$ cat config.mk
export PLATFORM = asap7
export DESIGN_NAME = fft_chan_sched
export DESIGN_NICKNAME = d
export VERILOG_FILES = /design/src/rtl/fft_sched_pkg.sv /design/src/rtl/fft_tag_fifo.sv /design/src/rtl/fft_chan_sched.sv
export SDC_FILE = /design/constraint.sdc
export NUM_CORES = 1
export LEC_CHECK = 0
export BUFFER_PORTS_ARGS = -buffer_cell BUFx2_ASAP7_75t_R
export CORE_UTILIZATION = 43
export CORNER = TC
export CTS_CLUSTER_DIAMETER = 5
export DETAILED_ROUTE_END_ITERATION = 10
export GPL_TIMING_DRIVEN = 0
export PLACE_DENSITY = 0.88
export SETUP_SLACK_MARGIN = 2.0
export SLEW_MARGIN = 20
export SYNTH_ARGS = -nofsm -noshare
export SYNTH_HDL_FRONTEND = slang
export SYNTH_SLANG_ARGS = --single-unit
$ cat constraint.sdc
# times in ps, capacitances in fF
create_clock -name clk -period 270 [get_ports clk]
set_clock_uncertainty 10 [all_clocks]
set_input_delay 27 -clock clk [delete_from_list [all_inputs] [get_ports clk]]
set_output_delay 27 -clock clk [all_outputs]
set_load 1 [all_outputs]
$ cat src/rtl/fft_sched_pkg.sv
// Shared types and helpers for the FFT channel scheduler: FSM state, tag width
// and the round-robin next-grant search.
package fft_sched_pkg;

    typedef enum logic {
        IDLE   = 1'b0,
        STREAM = 1'b1
    } sched_state_t;

    // Channel-index width; a 2-channel build still needs one bit.
    function automatic int ch_w(input int num_ch);
        return (num_ch <= 2) ? 1 : $clog2(num_ch);
    endfunction

    // First requesting channel at or after ptr, wrapping modulo num_ch (<= 16).
    function automatic logic [3:0] rr_next(input logic [15:0] req,
                                           input logic [3:0]  ptr,
                                           input int          num_ch);
        logic [3:0] sel;
        logic       found;
        int         idx;
        sel   = '0;
        found = 1'b0;
        for (int i = 0; i < 16; i++) begin
            idx = int'(ptr) + i;
            if (idx >= num_ch)
                idx = idx - num_ch;
            if (i < num_ch && !found && req[idx[3:0]]) begin
                sel   = idx[3:0];
                found = 1'b1;
            end
        end
        return sel;
    endfunction

endpackage

$ cat src/rtl/fft_tag_fifo.sv
// Show-ahead tag FIFO holding the source channel of each frame inside the FFT.
module fft_tag_fifo
    import fft_sched_pkg::*;
#(
    parameter int W     = 2,
    parameter int DEPTH = 4
) (
    input  logic         clk,
    input  logic         rst_n,
    input  logic         push,
    input  logic [W-1:0] din,
    input  logic         pop,
    output logic [W-1:0] dout,
    output logic         full,
    output logic         empty
);
    localparam int AW = $clog2(DEPTH);

    logic [W-1:0] mem [DEPTH];
    logic [AW:0]  wr_ptr;
    logic [AW:0]  rd_ptr;

    // Extra pointer MSB separates a full ring from an empty one.
    assign empty = (wr_ptr == rd_ptr);
    assign full  = (wr_ptr[AW] != rd_ptr[AW]) && (wr_ptr[AW-1:0] == rd_ptr[AW-1:0]);
    assign dout  = mem[rd_ptr[AW-1:0]];

    always_ff @(posedge clk or negedge rst_n) begin
        if (!rst_n) begin
            wr_ptr <= '0;
            rd_ptr <= '0;
            for (int i = 0; i < DEPTH; i++)
                mem[i] <= '0;
        end else begin
            if (push && !full) begin
                mem[wr_ptr[AW-1:0]] <= din;
                wr_ptr              <= wr_ptr + 1'b1;
            end
            if (pop && !empty)
                rd_ptr <= rd_ptr + 1'b1;
        end
    end

    a_no_push_full: assert property (@(posedge clk) disable iff (!rst_n) !(push && full));

endmodule

$ cat src/rtl/fft_chan_sched.sv
// Frame scheduler sharing one streaming FFT between NUM_CH channels, N samples
// per grant, round-robin among pending channels, with output-frame channel tags.
//   state  | meaning
//   IDLE   | no frame granted; arbitrate when enabled, requested and tag room
//   STREAM | granted channel feeds the FFT until its N-th sample transfers
module fft_chan_sched
    import fft_sched_pkg::*;
#(
    parameter  int NUM_CH    = 4,
    parameter  int N         = 1024,
    parameter  int DATA_W    = 16,
    parameter  int TAG_DEPTH = 4,
    localparam int CH_W      = ch_w(NUM_CH)
) (
    input  logic                     clk,
    input  logic                     rst_n,
    input  logic                     en,
    input  logic [NUM_CH-1:0]        ch_valid,
    output logic [NUM_CH-1:0]        ch_ready,
    input  logic [NUM_CH*DATA_W-1:0] ch_real,
    input  logic [NUM_CH*DATA_W-1:0] ch_imag,
    output logic                     f_valid,
    input  logic                     f_ready,
    output logic [DATA_W-1:0]        f_real,
    output logic [DATA_W-1:0]        f_imag,
    output logic                     f_last,
    input  logic                     fo_valid,
    input  logic                     fo_ready,
    input  logic                     fo_last,
    output logic [CH_W-1:0]          out_ch,
    output logic                     out_ch_valid,
    output logic                     busy,
    output logic                     tag_err
);
    localparam int               CNT_W = $clog2(N);
    localparam logic [CNT_W-1:0] LAST  = CNT_W'(N - 1);

    sched_state_t    state;
    logic [CH_W-1:0] grant;
    logic [CH_W-1:0] rr_ptr;
    logic [CNT_W-1:0] cnt;
    logic [15:0]     req_ext;
    logic [CH_W-1:0] nxt_grant;
    logic            start;
    logic            tag_pop;
    logic            tag_full;
    logic            tag_empty;
    logic            xfer;

    always_comb begin
        req_ext               = '0;
        req_ext[NUM_CH-1:0]   = ch_valid;
    end

    assign nxt_grant = CH_W'(rr_next(req_ext, 4'(rr_ptr), NUM_CH));
    assign start     = (state == IDLE) && en && (|ch_valid) && !tag_full;
    assign tag_pop   = fo_valid && fo_ready && fo_last;
    assign xfer      = f_valid && f_ready;
    assign busy      = (state == STREAM);

    always_comb begin
        f_valid         = busy && ch_valid[grant];
        f_real          = ch_real[int'(grant)*DATA_W +: DATA_W];
        f_imag          = ch_imag[int'(grant)*DATA_W +: DATA_W];
        f_last          = f_valid && (cnt == LAST);
        ch_ready        = '0;
        ch_ready[grant] = busy && f_ready;
    end

    always_ff @(posedge clk or negedge rst_n) begin
        if (!rst_n) begin
            state   <= IDLE;
            grant   <= '0;
            rr_ptr  <= '0;
            cnt     <= '0;
            tag_err <= 1'b0;
        end else begin
            if (tag_pop && tag_empty)
                tag_err <= 1'b1;
            case (state)
                IDLE: begin
                    if (start) begin
                        grant <= nxt_grant;
                        state <= STREAM;
                    end
                end
                STREAM: begin
                    if (xfer) begin
                        if (cnt == LAST) begin
                            cnt    <= '0;
                            rr_ptr <= (grant == CH_W'(NUM_CH - 1)) ? '0 : grant + 1'b1;
                            state  <= IDLE;
                        end else begin
                            cnt <= cnt + 1'b1;
                        end
                    end
                end
                default: state <= IDLE;
            endcase
        end
    end

    fft_tag_fifo #(
        .W     (CH_W),
        .DEPTH (TAG_DEPTH)
    ) u_tag_fifo (
        .clk   (clk),
        .rst_n (rst_n),
        .push  (start),
        .din   (nxt_grant),
        .pop   (tag_pop),
        .dout  (out_ch),
        .full  (tag_full),
        .empty (tag_empty)
    );

    assign out_ch_valid = !tag_empty;

    a_ready_onehot0: assert property (@(posedge clk) disable iff (!rst_n) $onehot0(ch_ready));
    a_last_valid:    assert property (@(posedge clk) disable iff (!rst_n) f_last |-> f_valid);
    a_valid_hold:    assert property (@(posedge clk) disable iff (!rst_n)
                                      (busy && f_valid && !f_ready) |=> f_valid);

endmodule

* Word-level counts from Yosys, hierarchy flattened
Index checks and enable logic that the tools add are counted.
Word-level totals: word-level logic and storage cells 108, input bits 139, output and inout port bits 43, bits in registers 30
Cells by class: reduce and logical (&&, ||, !) cells 27, add/subtract/negate cells 11, equality and inequality tests 5, magnitude comparators 13, shifts and indexed selects 2, mux-type cells 35, bitwise gates (word level) 4
Operators with widths (number):
- $shiftx A64 B7 Y16 | 2
- $lt A4 B5 Y1 const B | 4
- $logic_and A1 B1 Y1 | 18
- $bmux W1 S4 | 4
- $mux W2 | 8
- $mux W4 | 4
- $ge A3 B3 Y1 const B | 5
- $mux W1 | 12
- $sub A3 B3 Y4 const B | 3
- $add A10 B1 Y10 const B | 1
- $eq A10 B10 Y1 const B | 1
- $mux W10 | 1
- $bwmux W8 | 1
- $add A2 B2 Y3 const B | 2
- $add A3 B1 Y3 const B | 2
- $not A2 Y3 | 2
- $logic_not A1 Y1 | 5
- $and A4 B4 Y4 | 1
- $bmux W2 S2 | 1
- $demux W2 S2 | 1
- $reduce_and A2 Y1 | 2
- $reduce_or A4 Y1 | 1
- $sub A2 B3 Y4 const B | 1
- $add A2 B1 Y3 const B | 1
- other kinds (14) | 14

* Longest topological paths before layout
Gate-level depths: netlist of the first run.
depth in word-level cells 15, depth in mapped cells 7, depth with buffers taken out 5

* By module
Synthesis of the first run repeated with hierarchy kept, for this count alone.
Unflattened totals: cell total of the unflattened synthesis 391, area total of the unflattened synthesis 44.527 um^2
By module, submodules not included:
- fft_chan_sched | sequential area each 6.065 um^2, cells an instance 306, instances 1, area an instance 32.178 um^2
- fft_tag_fifo | sequential area each 5.307 um^2, cells an instance 85, instances 1, area an instance 12.349 um^2

* Worst setup path after synthesis of the first run
No wires, ideal clock.
kind reg2reg, start register cnt[2], end register rr_ptr[1], required time 241.2 ps, path buffers 0, slack -20.1 ps, library setup time 18.8 ps, data arrival time 261.3 ps, stages on the path, launching flop included 6, period minus slack after synthesis 290.1 ps, cells stage by stage DFFASRHQNx1 OR3x1 OR5x1 OR4x1 NOR2x1 OA21x2
On the way: cells in the longest elaborated chain, start to end 2
RTL lines:
- start, declared | line fft_chan_sched.sv:41 | logic [CNT_W-1:0] cnt;
- start signal, assigned | line fft_chan_sched.sv:94 | cnt <= cnt + 1'b1;
- $eq A10 B10 Y1 | line fft_chan_sched.sv:89 | if (cnt == LAST) begin
- $reduce_and A3 Y1 (no line)
- end signal, assigned | line fft_chan_sched.sv:91 | rr_ptr <= (grant == CH_W'(NUM_CH - 1)) ? '0 : grant + 1'b1;
- end, declared | line fft_chan_sched.sv:40 | logic [CH_W-1:0] rr_ptr;
Every way passes these cells. A chain may end at the register's enable or synchronous reset.

* Worst setup path in the final report of the first run
start register grant[1], end output f_real[11]
On the way: cells in the longest elaborated chain, start to end 1
RTL lines:
- start, declared | line fft_chan_sched.sv:39 | logic [CH_W-1:0] grant;
- start signal, assigned | line fft_chan_sched.sv:83 | grant <= nxt_grant;
- $shiftx A64 B7 Y16 | line fft_chan_sched.sv:63 | f_real = ch_real[int'(grant)*DATA_W +: DATA_W];
- end, declared | line fft_chan_sched.sv:24 | output logic [DATA_W-1:0] f_real,
Every way passes these cells.

==> summary.txt, run 1 <==
Outcome
  • Status: finished, violations left
  • Failing checks: hold timing, setup timing

Die
  • Die footprint: 146 µm²
  • Starting Density: 43.6%
  • Die height: 12.1 µm
  • Area of the core: 100 µm²
  • IO Pins: 182
  • Rows: 37
  • Die X-Extent: 12.1 µm

Placed design
  • Pre-CTS setup slack: -34.8 ps
  • Area post-placement: 60.7 µm²
  • I/O Buffers: 181
  • Routability cong.: 0.536
  • Detailed Place HPWL: 1.05 mm

Global routing
  • M4 usage in global routing: 3.51%
  • GRT Util Overall: 11.8%
  • Largest net degree at the start of global routing: 31
  • GR Util M2: 24.5%
  • Global route overflow: 0
  • Global routing's busiest layer: M3
  • First-pass GRT wire length: 2.25 mm
  • Vias in the first global route: 4549
  • Global routing M3 resource utilization: 25.2%

Critical path
  • CP Capture Type: output port
  • CP startpoint kind: flip-flop
  • Data required time of the worst path: 233 ps
  • Critical-path maximum fanout: 6
  • Arr. time, crit path: 300 ps
  • WS Path Type: flip-flop to output port

Power and ir drop
  • Portion of total power attributed to combinational logic: 78.6%
  • Net Switching: 0.610 mW
  • Clk pwr share: 5.5%
  • Cell Int Power: 1.08 mW
  • Tot Pwr: 1.69 mW
  • Pwr Density: 23100 nW/µm²
  • Worst VDD drop: 9560 µV
  • Sequential share of power: 15.9%
  • Sw Ratio: 36.1%
  • Static Leak: 69.1 nW

Run
  • Max cap viols: 0

Synthesis
  • Compound-Gate Fraction of Synth Area: 29.4%
  • Synth cell types: 29
  • Post-synthesis simple-gate area fraction: 31.6%
  • Number of synthesized register bits: 30
  • Fraction of registers with async set/reset: 100%
  • Syn avg cell area: 0.116 µm²
  • Largest family of logic cells by synthesized area: simple AND/OR/NAND/NOR gates
  • Synth Flop Type: DFFASRHQNx1
  • Xor-xnor portion of the synthesized cell area: 6.60%
  • Synth warnings: 1
  • Gate Count Post-Synth: 376
  • Sequential fraction of the synthesis area: 26.0%
  • Synthesized area: 43.8 µm²
  • Synthesized-area fraction occupied by adder cells: 0%

STA
  • Fin Hold WS: -2.31 ps
  • RSZ-0062 raised after global routing: yes
  • Final Max Slew Viols: 0
  • Worst-margin pin slew: 139 ps
  • Setup TNS: -2307 ps
  • Fmax: 2970 MHz
  • Final setup fails: 52
  • Period minus WS final: 337 ps
  • Slew headroom: 56.6%
  • Fin. Hold Viols: 3
  • Final worst slack: -66.6 ps
  • Fin crit share: 125%

Clocking
  • Clock Tree Buf Depth: 2
  • Reg clk slew, reported paths: 29 ps
  • TritonCTS clock tree: built
  • Num CTS Buffers: 5
  • Clock Sinks: 30
  • CTS root buf: BUFx2
  • Worst skew pair latency: 50 ps
  • H-tree depth: 2

Final layout
  • Fillcell total: 456
  • # diodes: 0
  • NumNets Final: 776
  • Most common cell after layout, fill and taps aside: BUFx2
  • Area of the multi-input gates: 33.5 µm²
  • Area growth from synthesis to layout: 66.9%
  • Post-layout util: 72.8%
  • Finished Cell Area: 73.0 µm²
  • Sequential Area: 11.4 µm²
  • Share of cells above drive strength 1: 68.5%
  • Commonest non-fill, non-tap cells in the layout: 157 x BUFx2, 74 x AO21x1, 66 x BUFx3, 55 x AND2x4

Detailed routing
  • Via Count: 4652
  • Vias per cell: 6.53
  • Pre-antenna DRT Iters: 4
  • Remaining DRCs: 0
  • Avg WL per Cell: 2.08 µm
  • Starting DRT DRC Count: 60
  • Post-DRT Antenna Nets: 0
  • DRT Wirelength: 1.48 mm

Hold path
  • Tightest Hold Check Type: primary input to async pin
-- cell type report --
cell class / count / share of cell area [%]
tie cells: 30 / 1.80
flip-flops and latches: 30 / 15.6
clock buffers: 8 / 1.12
multi-input cells: 302 / 45.8
well taps: 74 / 2.95
inverters: 16 / 1.10
plain buffers: 27 / 5.15
repair buffers: 225 / 26.5
-- layer usage --
metal | routed length (µm) | vias to the layer above
M7 | 0 | -
M6 | 0 | 0
M5 | 88 | 0
M4 | 197 | 104
M3 | 730 | 384
M2 | 462 | 2403
M1 | - | 1761
-- power by group through the flow --
stage	logic, mW	clock network [mW]	registers [mW]
finish	1.33	0.0936	0.269
global route	1.37	0.0984	0.273
CTS	1.28	0.0943	0.267
detailed placement	0.953	0	0.275
global placement	0.941	0	0.273
floorplan	0.729	0	0.267
-- sequential cells by signal (all words and copies together) (netlist names) --
register / flops
cnt: 10
busy: 1
rr_ptr: 2
grant: 2
u_tag_fifo.mem: 8
u_tag_fifo.wr_ptr: 3
tag_err: 1
u_tag_fifo.rd_ptr: 3
-- kinds of logic after synthesis --
kind of cell | after synthesis
AND/OR/NAND/NOR | 152
AO/OA/AOI/OAI | 132
other | 1
buffers and inverters | 43
flip-flops | 30
XOR/XNOR | 18
-- cell usage after synthesis (3+ instances only) --
cell type | count | area share (%)
AND2x2 | 75 | 15
AND3x1 | 8 | 1.6
AND4x1 | 6 | 1.4
AO21x1 | 74 | 15
AOI21x1 | 11 | 2.9
BUFx2 | 24 | 4.0
BUFx3 | 3 | 0.60
DFFASRHQNx1 | 30 | 26
INVx1 | 14 | 1.4
NAND2x1 | 8 | 1.6
NOR2x1 | 4 | 0.80
OA211x2 | 3 | 0.80
OA21x2 | 34 | 7.9
OAI21x1 | 6 | 1.6
OR2x2 | 34 | 6.8
OR3x1 | 7 | 1.4
OR4x1 | 5 | 1.2
OR5x1 | 3 | 0.80
XNOR2x2 | 7 | 2.6
XOR2x2 | 11 | 4.0
-- critical path, cell delays in order, from the launching register on --
cell	delay, ps
DFFASRHQNx1	71
BUFx3	33
BUFx6f	23
BUFx3	19
AND2x4	17
AO21x1	23
OR2x2	24
OA21x2	18
BUFx3	18
-- metrics by stage --
step	instances	hold slack, ps
floorplan	405	-4.16
global placement	660	42.8
detailed placement	660	43.7
CTS	702	1.10
global route	712	-0.273
finish	712	-2.31
-- repair_timing --
action / in CTS / in global routing
hold buffers: 1 / 0
setup buffers: 24 / 10
pin swaps: 59 / 22
endpoints found under the hold margin: 30 / 0
resized for setup: 174 / 12
endpoints found under the setup margin: 64 / 64
cloned: 9 / 0
-- worst paths after layout --
| kind | to | startpoint | cells after the start | slack, ps |
|---|---|---|---|---|
| worst min register to register | tag_err | tag_err | 1 | 45 |
| worst max-delay path | f_real[11] | grant[1] | 8 | -67 |
| worst min-delay path | tag_err | rst_n | 2 | -2 |
| worst max register to register | cnt[6] | grant[1] | 9 | -48 |
| min in group clk | tag_err | fo_valid | 4 | 6 |
| max in group asynchronous | u_tag_fifo.rd_ptr[2] | rst_n | 2 | 215 |
Note: power is estimated with default switching activity, not from simulation.
==> inputs of run 2 (changes only) <==
CTS_BUF_LIST = BUFx8_ASAP7_75t_R BUFx16f_ASAP7_75t_R   (was unset)
==> run 2 against run 1 <==
The run ends with setup timing unresolved; largest power group unchanged; via count down 3.4%; critical endpoint is now f_last; non-clock buffer count down 13; highest routed layer unchanged; sequential share of layout area up 0.21 points; critical path type unchanged; sequential cell count unchanged; combinational power down 3%.
==> summary.txt, run 2 (synthesis results as in run 1) <==
Outcome
  • Status: finished, violations left
  • Failing checks: setup timing

Final layout
  • Largest Register: cnt
  • Area growth from synthesis to layout: 64.6%
  • Share of cells above drive strength 1: 67.5% (-0.98 points)
  • Post-layout util: 71.8% (-0.97 points)
  • NumNets Final: 763 (-1.7%)
  • Most common cell after layout, fill and taps aside: BUFx2
  • Max FFs per register: 10 (unchanged)
  • Top Registers: cnt: 10 flops, u_tag_fifo.mem: 8 flops
  • Commonest non-fill, non-tap cells in the layout: 151 x BUFx2, 74 x AO21x1, 54 x BUFx3, 54 x AND2x4
  • # diodes: 0 (unchanged)

Detailed routing
  • Vias per cell: 6.43 (-1.6%)
  • Pre-antenna DRT Iters: 4 (unchanged)
  • M3 routed WL: 697 µm (-4.5%)
  • Remaining DRCs: 0 (unchanged)
  • DRT Wirelength: 1.44 mm (-2.8%)
  • Avg WL per Cell: 2.06 µm (-1.0%)
  • Routed wl M4: 192 µm (-2.5%)
  • Via Count: 4495 (-3.4%)
  • Post-DRT Antenna Nets: 0 (unchanged)
  • Starting DRT DRC Count: 90 (+50%)
  • Length of routed wiring on M2: 454 µm (-1.7%)

Critical path
  • CP startpoint kind: flip-flop
  • Arr. time, crit path: 287 ps (-13 ps)
  • Data required time of the worst path: 233 ps (about the same)
  • Critical-path maximum fanout: 3 (-3)
  • WS Path Type: flip-flop to output port
  • CP Capture Type: output port

Die
  • Area of the core: 100 µm² (unchanged)
  • Starting Density: 43.6% (unchanged)
  • Die footprint: 146 µm² (unchanged)
  • Rows: 37 (unchanged)
  • Die X-Extent: 12.1 µm (unchanged)
  • Die height: 12.1 µm (unchanged)
  • IO Pins: 182 (unchanged)

Power and ir drop
  • Pwr Density: 23400 nW/µm² (+1.1%)
  • Worst VDD drop: 9880 µV (+3.4%)
  • Static Leak: 67.2 nW (-2.7%)

Global routing
  • GRT Util Overall: 11.7% (-0.16 points)
  • Vias in the first global route: 4527 (-0.48%)
  • Largest net degree at the start of global routing: 31 (unchanged)
  • Global route overflow: 0 (unchanged)
  • First-pass GRT wire length: 2.21 mm (-1.9%)

STA
  • Worst-margin pin slew: 135 ps (-3.81 ps)
  • Final Max Slew Viols: 0 (unchanged)
  • Setup TNS: -1711 ps (+596 ps)
  • RSZ-0062 raised after global routing: yes
  • Fin crit share: 120% (-4.7 points)
  • Slew headroom: 57.7% (+1.2 points)
  • Period minus WS final: 324 ps (-12.8 ps)
  • Final setup fails: 50 (-3.8%)
  • Final worst slack: -53.8 ps (+12.8 ps)
  • Fin. Hold Viols: 0 (-3)
  • Fmax: 3090 MHz (+4.0%)

Hold path
  • Tightest Hold Check Type: primary input to async pin

Placed design
  • Detailed Place HPWL: 1.05 mm (unchanged)
  • I/O Buffers: 181 (unchanged)
  • Routability cong.: 0.536 (unchanged)

Clocking
  • TritonCTS clock tree: built
  • Clock Sinks: 30 (unchanged)
  • Num CTS Buffers: 5 (unchanged)
  • H-tree depth: 2 (unchanged)
  • Reg clk slew, reported paths: 13 ps (-15 ps)
  • Worst skew pair latency: 47 ps (-3 ps)
  • Clock Tree Buf Depth: 2 (unchanged)
  • CTS root buf: BUFx8

Run
  • Max cap viols: 0 (unchanged)
run 2: cell types whose count changed in the layout (fill, tap and decap cells not counted), sizes merged:
cell	change
BUF	-15
INV	+2
run 2: per-layer routing:
| layer | track usage (%) | part of all wire, % |
|---|---|---|
| M2 | 24.1 | 32 |
| M4 | 3.70 | 13 |
| M5 | 4.81 | 6.4 |
| M7 | 0 | 0 |
| M3 | 24.4 | 49 |
| M6 | 0 | 0 |
run 2: per-stage QoR:
stage | area, µm² | power, mW | cells | hold WS (ps) | worst slack (ps)
floorplan | 45.3 | 0.996 | 405 | -4.16 | -14.4
global placement | 60.7 | 1.21 | 660 | 42.8 | -28.7
detailed placement | 60.7 | 1.23 | 660 | 43.7 | -34.8
CTS | 70.9 | 1.65 | 697 | 7.79 | -52.7
global route | 72.1 | 1.74 | 699 | 8.31 | -63.1
finish | 72.1 | 1.69 | 699 | 4.36 | -53.8
run 2: power breakdown:
part / switching, mW / internal (mW)
Combinational: 0.503 / 0.790
Sequential: 0.0511 / 0.219
Clock: 0.0470 / 0.0766
run 2: critical path, stage by stage (launching register included):
cell and delay [ps]:
DFFASRHQNx1 63, OR3x1 40, OR5x1 53, OR4x1 43
AOI211x1 17, BUFx3 23
run 2: final timing paths:
path | startpoint | end | slack [ps] | cells after the start
setup / recovery | cnt[3] | f_last | -54 | 5
hold / removal | rst_n | tag_err | 4 | 2
setup reg to reg | grant[1] | cnt[5] | -35 | 8
hold reg to reg | tag_err | tag_err | 45 | 1
max in group asynchronous | rst_n | u_tag_fifo.mem[0] | 214 | 2
min in group clk | fo_valid | tag_err | 11 | 4
run 2: final cells by class:
type,count,area (µm²)
clock inverters,2,0.102
well taps,74,2.16
tie cells,30,1.31
inverters,16,0.802
multi-input cells,302,33.3
repair buffers,212,18.1
plain buffers,27,3.83
fillers,468,28.3
flip-flops and latches,30,11.4
clock buffers,6,1.05
run 2: timing repair:
action / 4_1_cts / 5_1_grt
setup buffers: 21 / 1
setup endpoints to repair: 62 / 61
gates cloned: 7 / 1
pin swaps: 54 / 24
gates resized for setup: 162 / 22
hold endpoints to repair: 30 / 0
hold buffers: 1 / 0
==> inputs of run 3 (changes only) <==
CORE_MARGIN = 1.2   (was unset)
==> run 3 against run 2 <==
The flow still finishes with violations (setup timing); die area grew 6.7%; core utilization up 1.5 points; critical path depth grew 3; routed wire length increased by 2.4%; register-to-register slack better by 2 ps; via count increased by 0.18%; clock power is 17% higher; power grew 1.2%; hold slack better by 1.2 ps; global-route usage fell by 0.51 points; fmax is 1.9% higher; worst setup slack gained 6.1 ps; critical path type unchanged; critical endpoint is now f_imag[11]; largest cell class unchanged.
==> summary.txt, run 3 (synthesis results as in run 1) <==
Critical path
  • R2R cell count: 8 (unchanged)
  • CP Capture Type: output port
  • Data required time of the worst path: 233 ps (about the same)
  • Reg-to-reg critical path endpoint: cnt[5]
  • Arr. time, crit path: 281 ps (-6 ps)
  • FF-to-FF Start: grant[1]
  • CP startpoint: grant[1]
  • Critical-path maximum fanout: 6 (+3)
  • Setup slack, reg-to-reg: -33 ps (+2 ps)
  • WS Path Type: flip-flop to output port
  • CP startpoint kind: flip-flop

Detailed routing
  • Avg WL per Cell: 2.10 µm (+2.4%)
  • Via Count: 4503 (+0.18%)
  • Starting DRT DRC Count: 68 (-24%)
  • Remaining DRCs: 0 (unchanged)
  • Pre-antenna DRT Iters: 3 (-1)
  • Vias per cell: 6.44 (+0.18%)
  • Post-DRT Antenna Nets: 0 (unchanged)
  • DRT Wirelength: 1.47 mm (+2.4%)

STA
  • Fmax: 3150 MHz (+1.9%)
  • RSZ-0062 raised after global routing: yes
  • Final Max Slew Viols: 0 (unchanged)
  • Fin crit share: 118% (-2.3 points)
  • Fin. Hold Viols: 0 (unchanged)
  • Period minus WS final: 318 ps (-6.10 ps)
  • Slew headroom: 58.7% (+0.96 points)
  • Final setup fails: 49 (-2.0%)
  • Final worst slack: -47.7 ps (+6.10 ps)
  • Worst-margin pin slew: 132 ps (-3.07 ps)

Placed design
  • Routability cong.: 0.558 (+4.1%)
  • DP Cell Count: 658 (-0.30%)
  • I/O Buffers: 181 (unchanged)
  • Detailed Place HPWL: 1.08 mm (+3.0%)
  • Pre-CTS setup slack: -32.8 ps (+1.98 ps)

Outcome
  • Status: finished, violations left
  • Failing checks: setup timing

Die
  • Starting Density: 44.8% (+1.2 points)
  • Die X-Extent: 12.5 µm (+3.3%)
  • Rows: 36 (-2.7%)
  • Area of the core: 97.6 µm² (-2.7%)
  • Die height: 12.5 µm (+3.3%)
  • Die footprint: 156 µm² (+6.7%)
  • IO Pins: 182 (unchanged)

Global routing
  • GRT Util Overall: 11.2% (-0.51 points)
  • First-pass GRT wire length: 2.22 mm (+0.23%)
  • Largest net degree at the start of global routing: 31 (unchanged)
  • Vias in the first global route: 4560 (+0.73%)
  • Global route overflow: 0 (unchanged)

Final layout
  • Largest Register: cnt
  • Area growth from synthesis to layout: 63.4%
  • Most common cell after layout, fill and taps aside: BUFx2
  • Max FFs per register: 10 (unchanged)
  • Post-layout util: 73.3% (+1.5 points)
  • Post-Layout Cell Count: 699 (unchanged)
  • # diodes: 0 (unchanged)
  • Commonest non-fill, non-tap cells in the layout: 154 x BUFx2, 73 x AO21x1, 55 x BUFx3, 40 x AND2x4, 35 x AND2x2
  • NumNets Final: 765 (+0.26%)
  • Share of cells above drive strength 1: 68.1% (+0.58 points)
  • Top Registers: cnt: 10 flops, u_tag_fifo.mem: 8 flops

Power and ir drop
  • Worst VDD drop: 10500 µV (+6.7%)
  • Static Leak: 66.4 nW (-1.2%)
  • Pwr Density: 23900 nW/µm² (+1.9%)
  • Tot Pwr: 1.71 mW (+1.2%)

Clocking
  • Clock Sinks: 30 (unchanged)
  • Clock Tree Buf Depth: 2 (unchanged)
  • Worst skew pair latency: 46 ps (about the same)
  • CTS root buf: BUFx8
  • Num CTS Buffers: 5 (unchanged)
  • TritonCTS clock tree: built
  • Reg clk slew, reported paths: 13 ps (about the same)
  • H-tree depth: 2 (unchanged)

Hold path
  • Tightest Hold Check Type: primary input to async pin

Run
  • Max cap viols: 0 (unchanged)
-- run 3: timing repair --
action,4_1_cts,5_1_grt
setup buffers,21,7
setup endpoints to repair,62,60
hold buffers,1,0
endpoints found under the hold margin,30,0
resized for setup,149,21
gates cloned,7,1
pin swaps,47,20
-- run 3: final cells by class --
class	instances	area [µm²]
tie	30	1.31
multi-input combinational	302	32.5
buffer	26	3.69
clock buffer	8	1.40
sequential	30	11.4
inverter	16	0.875
fill	468	26.1
timing repair buffer	215	18.3
tap	72	2.10
-- run 3: routing by layer --
metal / up-vias / routed length, µm / share of wire [%] / track usage (%)
M7: - / 0 / 0 / 0
M5: 0 / 98 / 6.7 / 4.60
M2: 2305 / 455 / 31 / 22.8
M3: 367 / 690 / 47 / 23.2
M1: 1739 / - / - / -
M4: 92 / 226 / 15 / 3.70
M6: 0 / 0 / 0 / 0
-- run 3: report_power, final --
| part | switching [mW] | internal (mW) | total, mW | leakage (nW) |
|---|---|---|---|---|
| combinational | 0.499 | 0.791 | 1.29 | 58.8 |
| sequential | 0.0511 | 0.219 | 0.270 | 5.69 |
| clock | 0.0458 | 0.0997 | 0.145 | 1.91 |
-- run 3: worst max-delay path by stage --
stage                 endpoint  slack [ps]
global route        f_imag[11]         -54
finish              f_imag[11]         -48
CTS                     f_last         -50
detailed placement   rr_ptr[1]         -33
floorplan            rr_ptr[1]         -14
global placement     rr_ptr[1]         -29
-- run 3: per-stage QoR --
stage	cell area (µm²)	hold WS [ps]	TNS (ps)
global route	71.5	9.19	-2080
finish	71.5	5.51	-1729
CTS	70.6	7.38	-1605
detailed placement	60.6	42.5	-763
global placement	60.6	42.9	-611
floorplan	45.3	-4.16	-35.5
-- run 3: critical path: stages, from the launching register on --
cell	delay, ps
DFFASRHQNx1	62
BUFx6f	30
BUFx12f	23
BUFx12f	19
AND2x4	18
AO21x1	22
OR2x2	23
OA21x2	17
BUFx3	18
